$ cat src/rtl/param_updown_counter.sv
// -----------------------------------------------------------------------------
// param_updown_counter
//
// Parametrised synchronous up/down counter with runtime-programmable terminal
// value. It counts 0..M (modulus M+1) in either direction and provides a
// parallel load, a synchronous clear, a ripple-cascade output and a registered
// wrap pulse. With M = 2^WIDTH-1 and UD = 1 it behaves as a plain binary
// counter, matching the earlier 4-bit 161-style part.
//
// Parameters:
//   WIDTH  counter width in bits (>= 1)
//
// Ports:
//   CP   in   clock, all state changes on its rising edge
//   CR   in   synchronous active-high clear, highest priority
//   D    in   parallel load data
//   M    in   terminal value of the count sequence
//   Ld   in   synchronous parallel load, active-low
//   CTT  in   count enable T, also gates Co (cascade input)
//   CTP  in   count enable P
//   UD   in   direction, 1 = up, 0 = down
//   Q    out  registered count value
//   Co   out  combinational terminal-count / cascade output
//   Wr   out  registered one-cycle pulse following an actual wrap
// -----------------------------------------------------------------------------
module param_updown_counter #(
   parameter int WIDTH = 4
) (
   input  logic             CP,
   input  logic             CR,
   input  logic [WIDTH-1:0] D,
   input  logic [WIDTH-1:0] M,
   input  logic             Ld,
   input  logic             CTT,
   input  logic             CTP,
   input  logic             UD,
   output logic [WIDTH-1:0] Q,
   output logic             Co,
   output logic             Wr
);

   logic [WIDTH-1:0] q_reg;
   logic [WIDTH-1:0] q_next;
   logic             wr_reg;
   logic             wr_next;

   logic             at_zero;
   logic             at_term;
   logic             above_term;

   assign at_zero    = (q_reg == '0);
   assign at_term    = (q_reg == M);
   assign above_term = (q_reg > M);

   // Next-state selection. Clear and load are resolved in the register
   // process; this block only covers counting and holding.
   always_comb begin
      q_next  = q_reg;
      wr_next = 1'b0;
      if (CTT && CTP) begin
         if (UD) begin
            // Up: reaching or exceeding the terminal value wraps to zero.
            if (at_term || above_term) begin
               q_next  = '0;
               wr_next = 1'b1;
            end else begin
               q_next = q_reg + 1'b1;
            end
         end else begin
            // Down: zero wraps to M. A value above M (e.g. after a load
            // of D > M or a lowered M) snaps back to M without flagging
            // a wrap, since no full cycle was completed.
            if (at_zero) begin
               q_next  = M;
               wr_next = 1'b1;
            end else if (above_term) begin
               q_next = M;
            end else begin
               q_next = q_reg - 1'b1;
            end
         end
      end
   end

   always_ff @(posedge CP) begin
      if (CR) begin
         q_reg  <= '0;
         wr_reg <= 1'b0;
      end else if (!Ld) begin
         q_reg  <= D;
         wr_reg <= 1'b0;
      end else begin
         q_reg  <= q_next;
         wr_reg <= wr_next;
      end
   end

   // Co ignores CTP so a chain of stages ripples through the CTT inputs.
   assign Co = CTT & (UD ? at_term : at_zero);
   assign Q  = q_reg;
   assign Wr = wr_reg;

endmodule

$ cat config.mk
export PLATFORM = ihp-sg13g2
export DESIGN_NAME = param_updown_counter
export DESIGN_NICKNAME = d
export VERILOG_FILES = /design/src/rtl/param_updown_counter.sv
export SDC_FILE = /design/constraint.sdc
export NUM_CORES = 1
export LEC_CHECK = 0
export BUFFER_PORTS_ARGS = -buffer_cell sg13g2_buf_2
export CORE_AREA = 20 20 83 86
export CTS_CLUSTER_SIZE = 7
export DETAILED_ROUTE_END_ITERATION = 10
export DIE_AREA = 0 0 103 106
export GPL_TIMING_DRIVEN = 0
export MAX_ROUTING_LAYER = Metal4
export PLACE_DENSITY = 0.56
export SYNTH_ARGS = -nofsm -noshare
export SYNTH_HDL_FRONTEND = slang
export SYNTH_SLANG_ARGS = --single-unit
$ cat constraint.sdc
create_clock -name CP -period 3.4 [get_ports CP]
set_clock_uncertainty 0.2 [all_clocks]
set_input_delay 0.68 -clock CP [delete_from_list [all_inputs] [get_ports CP]]
set_output_delay 0.68 -clock CP [all_outputs]
set_load 0.02 [all_outputs]
==> results of run 1 <==
[kinds of logic after synthesis]
kind of cell,after synthesis,share of synthesized area [%]
flip-flops,5,20.1
AO/OA/AOI/OAI,32,27.7
buffers and inverters,16,14.9
AND/OR/NAND/NOR,40,31.9
XOR/XNOR,4,4.77
other,1,0.596
[through the flow]
step,setup WS (ns),cell area (um^2)
after floorplan,1.28,1250
after global placement,1.06,1410
after detailed placement,1.08,1450
after CTS,1.08,1480
after global routing,1.00,1480
final,1.08,1480
[sequential cells by signal, indices dropped and copies added (netlist names)]
signal and flops:
Q 4, Wr 1
[area by class of cell]
class,instances,area (um^2),area share (%)
clock buffers,3,27.2,1.84
tie cells,5,36.3,2.45
plain buffers,6,123,8.34
inverters,10,58.1,3.93
repair buffers,23,200,13.5
multi-input cells,76,784,53.0
flip-flops and latches,5,245,16.6
clock inverters,1,5.44,0.368
[cells in the final DEF (no fill, tap or decap)]
cell type        count
sg13g2_and2_1        3
sg13g2_or3_2         1
sg13g2_or2_1         1
sg13g2_nand3b_1      1
sg13g2_nand3_1       1
sg13g2_buf_2        21
sg13g2_buf_1         5
sg13g2_nand2_1       4
sg13g2_nand2b_1      2
sg13g2_and3_1        3
sg13g2_buf_4         2
sg13g2_buf_8         4
sg13g2_nor4_1        3
sg13g2_tiehi         5
sg13g2_a21o_1        5
sg13g2_nor2b_1       2
sg13g2_a221oi_1      5
sg13g2_a22oi_1       1
sg13g2_nor3_1        6
sg13g2_and4_1        1
sg13g2_or3_1         1
sg13g2_dfrbpq_1      5
sg13g2_a21oi_1       9
sg13g2_xor2_1        4
sg13g2_inv_1         9
sg13g2_inv_2         2
sg13g2_nor4_2        1
sg13g2_nor2_1        9
sg13g2_nand4_1       1
sg13g2_o21ai_1      12
[metal layers]
metal   wire (um)  track usage, %  vias up
Metal1          -               -      411
Metal2       1370            9.15      333
Metal3       1280            6.16        8
Metal4         48               0        0
Metal5          0               -        -
[critical path, stage by stage]
cell and delay [ns]:
sg13g2_buf_2 0.09, sg13g2_xor2_1 0.11, sg13g2_nor4_2 0.26, sg13g2_a21oi_1 0.13, sg13g2_nor2b_1 0.07, sg13g2_buf_2 0.11
[worst min-delay path by stage]
stage               depth (start not counted)              start                end  slack (ns)
finish                                      3  Q[3]$_SDFFE_PP0P_  Q[3]$_SDFFE_PP0P_        0.24
global placement                            3  Q[1]$_SDFFE_PP0P_  Q[1]$_SDFFE_PP0P_        0.21
floorplan                                   3  Q[1]$_SDFFE_PP0P_  Q[1]$_SDFFE_PP0P_        0.25
detailed placement                          3  Q[3]$_SDFFE_PP0P_  Q[3]$_SDFFE_PP0P_        0.22
CTS                                         3  Q[3]$_SDFFE_PP0P_  Q[3]$_SDFFE_PP0P_        0.23
global route                                3  Q[3]$_SDFFE_PP0P_  Q[3]$_SDFFE_PP0P_        0.25
[where the power goes]
part	internal (W)	total, W	switching (W)
Sequential	0.0000844	0.0000869	0.00000256
Combinational	0.0000346	0.0000740	0.0000394
Clock	0.0000181	0.0000315	0.0000133
Total	0.000137	0.000192	0.0000552
==> reports/qor.yml, run 1 <==
critical_path:
  number_of_cells_on_the_worst_reg_to_reg_path: 8
  endpoint: "Co"
  timing_worst_setup_path_type: "in2out"
  ff_to_ff_start: "Q[2]$_SDFFE_PP0P_"
  critical_path_startpoint_category: "input port"
  critPathRequiredTime_ns: 2.52
  setup_slack_of_the_most_critical_reg_to_reg_path_ns: 1.73
  timing.critical_path.arrival_ns: 1.44
  crit-reg2reg-capture: "Q[1]$_SDFFE_PP0P_"
  worstSetupEndpointType: "output port"
  critPathMaxFanout: 6
  crit_path_start: "M[2]"
global_routing:
  grt_max_degree: 9
  groute.usage.overall_pct: 5.22
  overflow: 0
  grt_first_pass_wirelength_um: 4670
  grt_pass1_vias: 852
  number_of_antenna_violations_at_the_first_check_in_global_routing: 0
yosys:
  syn-cell-area_um2: 1220
  sequential_share_of_the_synthesized_area_pct: 20.1
  ys.flop_type: "sg13g2_dfrbpq_1"
  ys_top_cells_by_count: "sg13g2_o21ai_1, sg13g2_a21oi_1, sg13g2_nor2_1"
  yosysMostFrequentCell: "sg13g2_o21ai_1"
  netlist_instances: 98
  syn_avg_cell_area_um2: 12.4
  yosys_warnings: 1
  netlist-cell-type-count: 28
  synth_top_cell_by_area: "sg13g2_dfrbpq_1"
  synthDominantCellAreaShare_pct: 20.1
  synthTopCellsByArea: "sg13g2_dfrbpq_1, sg13g2_o21ai_1, sg13g2_buf_8"
  ys_seq_elements: 5
finish:
  num_antenna_cells: 0
  final_core_utilization_pct: 39.2
  stdcell_count: 129
  count_of_filler_cells_inserted_in_the_layout: 265
  drive_above_1_share_pct: 24.0
  final_nets: 144
  syn2layout_area_growth_pct: 21.5
floorplanning:
  core_um2: 3770
  die_h_um: 106
  std_cell_rows: 16
  die_width_um: 103
  starting_density_pct: 32.3
  design.portCount: 20
  tapCellCount: 0
  fp.dieArea_um2: 10900
sta:
  rsz0062_at_grt: "false"
  final-setup-viol-count: 0
  period_minus_slack_ns: 2.32
  slew-limit-headroom_pct: 90.3
  finalHoldViolCount: 0
  hold_slack_ns: 0.236
  pins_over_their_fanout_limit: 0
  worst_pin_slew_ns: 0.244
  setup-tns-final_ns: 0
  clock.fmax_mhz: 431
  final.period_utilization_pct: 68.3
  maxSlewViolCount: 0
cts:
  cts-htree-levels: 1
  hold_buf_count_cts: 0
  number_of_resized_instances_in_the_post_cts_repair_step: 0
  postCtsSetupBuffers: 0
  clockBufferDepth: 2
  cts_tree: "built"
  cts_root_buf: "sg13g2_buf_2"
  clkSinkCount: 5
  clkLatencyLatePin_ns: 0.14
  cts-buffers-inserted: 3
  clk_pin_slew_worst_paths_ns: 0.04
pwr:
  powerDensity_nw_per_um2: 130
  power_w: 0.000192
  power.static_leakage_nw: 148
  peak_ir_drop_on_the_vdd_network_mv: 0.829
worst_hold_path:
  min_path_type: "reg2reg"
place:
  io_buffers: 18
  post-place-cells: 125
  place.detailed.hpwl_um: 2290
  finalWeightedCongestion: 0.628
drt:
  finalWirelength_um: 2700
  dr.first_iter.drc_count: 47
  routed_wire_length_per_instance_um: 20.9
  drtAntennaViolNets: 0
  detail_route.first_pass.iterations: 4
  vias_per_cell: 5.83
  detailed_route_via_count: 752
  remaining_drc_errors: 0
outcome:
  status: "complete, no violations"
flow_run:
  drv.max_cap_violation_count: 0
No activity file was read; power rests on OpenSTA's default activity.
==> run 2: changes to the inputs <==
ABC_AREA = 1   (was unset)
PLACE_DENSITY = 0.51   (was 0.56)
clock period = 2.3 ns   (was 3.4 ns; I/O delays follow)
==> run 2 against run 1 <==
Worst hold slack got worse by 0.054 ns. Flip-flop and latch count unchanged. Clock-buffer cell count did not move. Global-route usage is 0.88 points lower. Cell area is 16% lower. Final cell count shrank 9.3%. Synthesized cell count fell by 8.2%. Critical path type unchanged. Largest cell class unchanged. Largest power group unchanged.
==> reports/qor.yml, run 2 <==
cts:
  clkLatencyLatePin_ns: 0.15
  cts-htree-levels: 1
  clkSinkCount: 5
  clk_pin_slew_worst_paths_ns: 0.03
  hold_buf_count_cts: 0
  cts_root_buf: "sg13g2_buf_2"
  cts_tree: "built"
  postCtsSetupBuffers: 0
  clockBufferDepth: 2
  number_of_resized_instances_in_the_post_cts_repair_step: 0
  cts-buffers-inserted: 3
floorplanning:
  std_cell_rows: 16
  core_um2: 3770
  design.portCount: 20
  fp.dieArea_um2: 10900
  die_h_um: 106
  tapCellCount: 0
  starting_density_pct: 26.8
  die_width_um: 103
critical_path:
  crit_path_start: "M[3]"
  timing_worst_setup_path_type: "in2out"
  critPathMaxFanout: 4
  worstSetupEndpointType: "output port"
  ff_to_ff_start: "Q[2]$_SDFFE_PP0P_"
  critical_path_startpoint_category: "input port"
  timing.critical_path.arrival_ns: 1.03
  critPathRequiredTime_ns: 1.64
drt:
  routed_wire_length_per_instance_um: 19.2
  drtAntennaViolNets: 0
  vias_per_cell: 5.03
  finalWirelength_um: 2250
  dr.first_iter.drc_count: 27
  wirelength_metal2_um: 1090
  metal4_wirelength_um: 7
  wl_metal3_um: 1140
  detail_route.first_pass.iterations: 2
  detailed_route_via_count: 588
  maxUsedRoutingLayer: "Metal4"
  remaining_drc_errors: 0
yosys:
  netlist_instances: 90
  syn-cell-area_um2: 1010
  synth_top_cell_by_area: "sg13g2_dfrbpq_1"
  synthDominantCellAreaShare_pct: 24.2
  sequential_share_of_the_synthesized_area_pct: 24.2
  netlist-cell-type-count: 18
  ys_top_cells_by_count: "sg13g2_nand2_1, sg13g2_nand2_2, sg13g2_a21oi_1"
  synthTopCellsByArea: "sg13g2_dfrbpq_1, sg13g2_nand2_1, sg13g2_nand2_2"
  ys.flop_type: "sg13g2_dfrbpq_1"
  yosys_warnings: 1
  syn_avg_cell_area_um2: 11.2
  yosysMostFrequentCell: "sg13g2_nand2_1"
  ys_seq_elements: 5
outcome:
  status: "complete, no violations"
global_routing:
  grt_first_pass_wirelength_um: 3700
  grt_pass1_vias: 662
  groute.usage.overall_pct: 4.34
  number_of_antenna_violations_at_the_first_check_in_global_routing: 0
  grt_max_degree: 8
  overflow: 0
pwr:
  power.static_leakage_nw: 159
  net-switching-power_w: 0.0000820
  power_frac_clock_pct: 18.5
  relative_contribution_of_sequential_cells_to_total_power_pct: 48.8
  power_w: 0.000270
  p_int_w: 0.000188
  comb_power_share_pct: 32.6
  powerDensity_nw_per_um2: 217
  switching_share_pct: 30.3
  peak_ir_drop_on_the_vdd_network_mv: 2.31
sta:
  setup-tns-final_ns: 0
  maxSlewViolCount: 0
  final.period_utilization_pct: 73.6
  finalHoldViolCount: 0
  worst_pin_slew_ns: 0.164
  pins_over_their_fanout_limit: 0
  clock.fmax_mhz: 591
  rsz0062_at_grt: "false"
  final-setup-viol-count: 0
  period_minus_slack_ns: 1.69
  slew-limit-headroom_pct: 93.5
worst_hold_path:
  worst_hold_startpoint: "Q[1]$_SDFFE_PP0P_"
  min_path_type: "reg2reg"
place:
  place.detailed.hpwl_um: 1920
  place_area_um2: 1210
  finalWeightedCongestion: 0.643
  io_buffers: 19
finish:
  num_antenna_cells: 0
  number_of_flip_flops_under_the_largest_register_name: 4
  layout.cells.most_common_list: "sg13g2_buf_2, sg13g2_nand2_1, sg13g2_nand2_2"
  syn2layout_area_growth_pct: 23.2
  design_area_um2: 1240
  final_common_cell: "sg13g2_buf_2"
  drive_above_1_share_pct: 36.8
  final_nets: 132
flow_run:
  drv.max_cap_violation_count: 0
-- run 2: cell types whose count changed after synthesis, sizes merged, moves of 4 or more --
cell	delta
a21o	-5
nand3	+5
buf	-6
nor3	-6
nand2	+29
nor2	-4
o21ai	-8
a221oi	-5
-- run 2: routing by layer --
layer | global-route usage, % | vias to the layer above
Metal4 | 0 | 0
Metal1 | - | 336
Metal2 | 6.94 | 250
Metal3 | 5.60 | 2
Metal5 | - | -
-- run 2: cell families (layout without fill, tap and decap cells) --
group / count (synthesis) / after routing / share of synthesized area (%)
buffers and inverters: 11 / 34 / 6.28
xor gates and xnor gates: 5 / 5 / 7.18
DFF: 5 / 5 / 24.2
and+or+nand+nor: 52 / 52 / 46.7
AOI/OAI and AO/OA: 16 / 16 / 14.9
other: 1 / 5 / 0.718
-- run 2: metrics by stage --
stage / util [%] / setup WS, ns / instances / hold slack [ns]
detailed placement: 32.1 / 0.609 / 113 / 0.183
global route: 33.0 / 0.566 / 117 / 0.214
global placement: 32.1 / 0.606 / 113 / 0.177
CTS: 33.0 / 0.607 / 117 / 0.193
finish: 33.0 / 0.607 / 117 / 0.182
floorplan: - / 0.757 / 94 / 0.180
-- run 2: power by group through the flow --
stage	Combinational, W	Clock, W	Sequential [W]
after floorplan	0.0000596	0	0.000135
after global placement	0.0000877	0	0.000134
after detailed placement	0.0000887	0	0.000134
after CTS	0.0000890	0.0000527	0.000132
after global routing	0.0000995	0.0000578	0.000133
final	0.0000882	0.0000501	0.000132
-- run 2: critical path, cell delays in order --
cell            delay (ns)
sg13g2_buf_2          0.08
sg13g2_xor2_1         0.11
sg13g2_nor2_2         0.10
sg13g2_nand2_2        0.08
sg13g2_a21oi_1        0.09
sg13g2_buf_2          0.12
-- run 2: worst paths after layout --
path | to | cells past startpoint | slack, ns
worst max register to register | Q[0]$_SDFFE_PP0P_ | 11 | 0.94
worst max-delay path | Co | 6 | 0.61
worst min-delay path | Q[1]$_SDFFE_PP0P_ | 2 | 0.18
worst min register to register | Q[1]$_SDFFE_PP0P_ | 2 | 0.18
-- run 2: cell type report --
type                    count  area [um^2]
fillers                   280         2530
multi-input cells          73          695
flip-flops and latches      5          245
repair buffers             19          172
inverters                  11         63.5
tie cells                   5         36.3
clock buffers               3         27.2
clock inverters             1         5.44
==> run 3: changes to the inputs <==
ABC_AREA = 0   (was 1)
PLACE_DENSITY = 0.56   (was 0.51)
clock period = 1.6 ns   (was 2.3 ns; I/O delays follow)
==> run 3 against run 2 <==
Die area unchanged. Non-clock buffer count up 23. Clock power rose by 36%. Sequential share of layout area down 5.0 points. Global-route usage up 1.1 points. Routed wire length increased by 38%. Critical endpoint unchanged. Via count is 39% higher. Largest power group is now combinational logic. Cell area up 38%.
==> reports/qor.yml, run 3 (synthesis gave the netlist of run 1 again) <==
finish:
  syn2layout_area_growth_pct: 41.3
  stdcell_count: 142
  final-seq-area_um2: 252
  drive_above_1_share_pct: 28.9
  multi_input_area_um2: 813
  num_antenna_cells: 0
  number_of_flip_flops_under_the_largest_register_name: 4
  final_nets: 157
  final_common_cell: "sg13g2_buf_2"
  layout.cells.most_common_list: "sg13g2_buf_2, sg13g2_buf_1, sg13g2_o21ai_1"
  count_of_filler_cells_inserted_in_the_layout: 250
global_routing:
  grt_util_metal3_pct: 6.32
  number_of_antenna_violations_at_the_first_check_in_global_routing: 0
  gr-max-usage-layer: "Metal2"
  grt_pass1_vias: 874
  metal4_usage_pct: 0
  overflow: 0
  groute.usage.overall_pct: 5.41
  grt_use_metal2_pct: 9.56
  grt_first_pass_wirelength_um: 4850
  grt_max_degree: 9
drt:
  finalWirelength_um: 3090
  detailed_route_via_count: 815
  vias_per_cell: 5.74
  drtAntennaViolNets: 0
  dr.first_iter.drc_count: 45
  detail_route.first_pass.iterations: 4
  metal4_wirelength_um: 65
  wirelength_metal2_um: 1670
  routed_wire_length_per_instance_um: 21.8
  wl_metal3_um: 1350
  remaining_drc_errors: 0
floorplanning:
  tapCellCount: 0
  starting_density_pct: 32.3
  die_width_um: 103
  design.portCount: 20
  die_h_um: 106
  std_cell_rows: 16
  core_um2: 3770
  fp.dieArea_um2: 10900
outcome:
  status: "complete, no violations"
critical_path:
  ff_to_ff_start: "Q[2]$_SDFFE_PP0P_"
  endpoint: "Co"
  critical_path_startpoint_category: "flop"
  crit_path_start: "Q[2]$_SDFFE_PP0P_"
  critPathSlowestCell: "sg13g2_dfrbpq_2"
  setup_slack_of_the_most_critical_reg_to_reg_path_ns: 0.06
  worstSetupEndpointType: "output port"
  timing.critical_path.arrival_ns: 1.06
  critPathRequiredTime_ns: 1.08
  worstPathCellList: "buf_8 -> buf_16 -> xor2_1 -> nor4_2 -> a21oi_1 -> nor2b_1 -> buf_2"
  number_of_cells_on_the_worst_reg_to_reg_path: 9
  crit_buf_inv: 3
  critPathMaxFanout: 7
  levels_on_crit_path: 7
  crit-reg2reg-capture: "Q[1]$_SDFFE_PP0P_"
  critPathTopFamily: "buffers and inverters"
  cpPeakStageDelay_ns: 0.20
  timing_worst_setup_path_type: "reg2out"
sta:
  rsz0062_at_grt: "true"
  finalHoldViolCount: 0
  maxSlewViolCount: 0
  pins_over_their_fanout_limit: 0
  fin_ws_ns: 0.0225
  clock.fmax_mhz: 634
  final.period_utilization_pct: 98.6
  slew-limit-headroom_pct: 91.2
  setup-tns-final_ns: 0
  worst_pin_slew_ns: 0.222
  final-setup-viol-count: 0
  period_minus_slack_ns: 1.58
worst_hold_path:
  min_path_type: "in2reg"
cts:
  clockBufferDepth: 2
  hold_buf_count_cts: 0
  clkSinkCount: 5
  cts-buffers-inserted: 3
  cts-htree-levels: 1
  cts_tree: "built"
  cts_root_buf: "sg13g2_buf_2"
  clk_pin_slew_worst_paths_ns: 0.04
  clkLatencyLatePin_ns: 0.14
place:
  post-place-cells: 125
  place.detailed.hpwl_um: 2290
  finalWeightedCongestion: 0.628
  io_buffers: 18
  placement.setup.worst_slack_ns: -0.0812
pwr:
  power.static_leakage_nw: 138
  power_w: 0.000455
  peak_ir_drop_on_the_vdd_network_mv: 1.30
  powerDensity_nw_per_um2: 265
flow_run:
  drv.max_cap_violation_count: 0
==> run 3: stage by stage <==
stage / utilization, % / hold WS [ns] / instance area [um^2]
after global placement: 37.4 / 0.211 / 1410
after CTS: 40.9 / 0.125 / 1540
final: 45.6 / 0.128 / 1720
after detailed placement: 38.3 / 0.222 / 1450
after floorplan: - / 0.181 / 1250
after global routing: 45.6 / 0.126 / 1720
==> run 3: how the worst min path moves through the flow <==
| stage | from | end | slack, ns | cells after the start |
|---|---|---|---|---|
| finish | CR | Wr$_SDFF_PP0_ | 0.13 | 2 |
| global route | CR | Wr$_SDFF_PP0_ | 0.13 | 2 |
| CTS | CR | Wr$_SDFF_PP0_ | 0.12 | 2 |
| detailed placement | Q[3]$_SDFFE_PP0P_ | Q[3]$_SDFFE_PP0P_ | 0.22 | 3 |
| global placement | Q[1]$_SDFFE_PP0P_ | Q[1]$_SDFFE_PP0P_ | 0.21 | 3 |
| floorplan | CR | Wr$_SDFF_PP0_ | 0.18 | 1 |
==> run 3: what timing repair did <==
item / CTS / global route
setup buffers: 2 / 13
gates resized for setup: 11 / 13
endpoints found under the setup margin: 5 / 6
cloned: 0 / 0
pin swaps: 3 / 15
==> run 3: final cells by class <==
class | instances | share of cell area, %
Buffer | 4 | 4.96
Clock buffer | 3 | 1.58
Clock inverter | 1 | 0.316
Inverter | 10 | 3.59
Multi-Input combinational cell | 76 | 47.3
Sequential cell | 5 | 14.7
Tie cell | 5 | 2.11
Timing Repair Buffer | 38 | 25.5
==> run 3: power by group <==
| group | switching (W) | total, W | internal [W] |
|---|---|---|---|
| logic | 0.0000941 | 0.000197 | 0.000103 |
| clock network | 0.0000292 | 0.0000679 | 0.0000386 |
| registers | 0.00000809 | 0.000190 | 0.000182 |
==> run 3: per-layer routing <==
layer   up-vias  part of all wire [%]
Metal1      437                     -
Metal2      364                    54
Metal3       14                    44
Metal4        0                   2.1
Metal5        -                     0
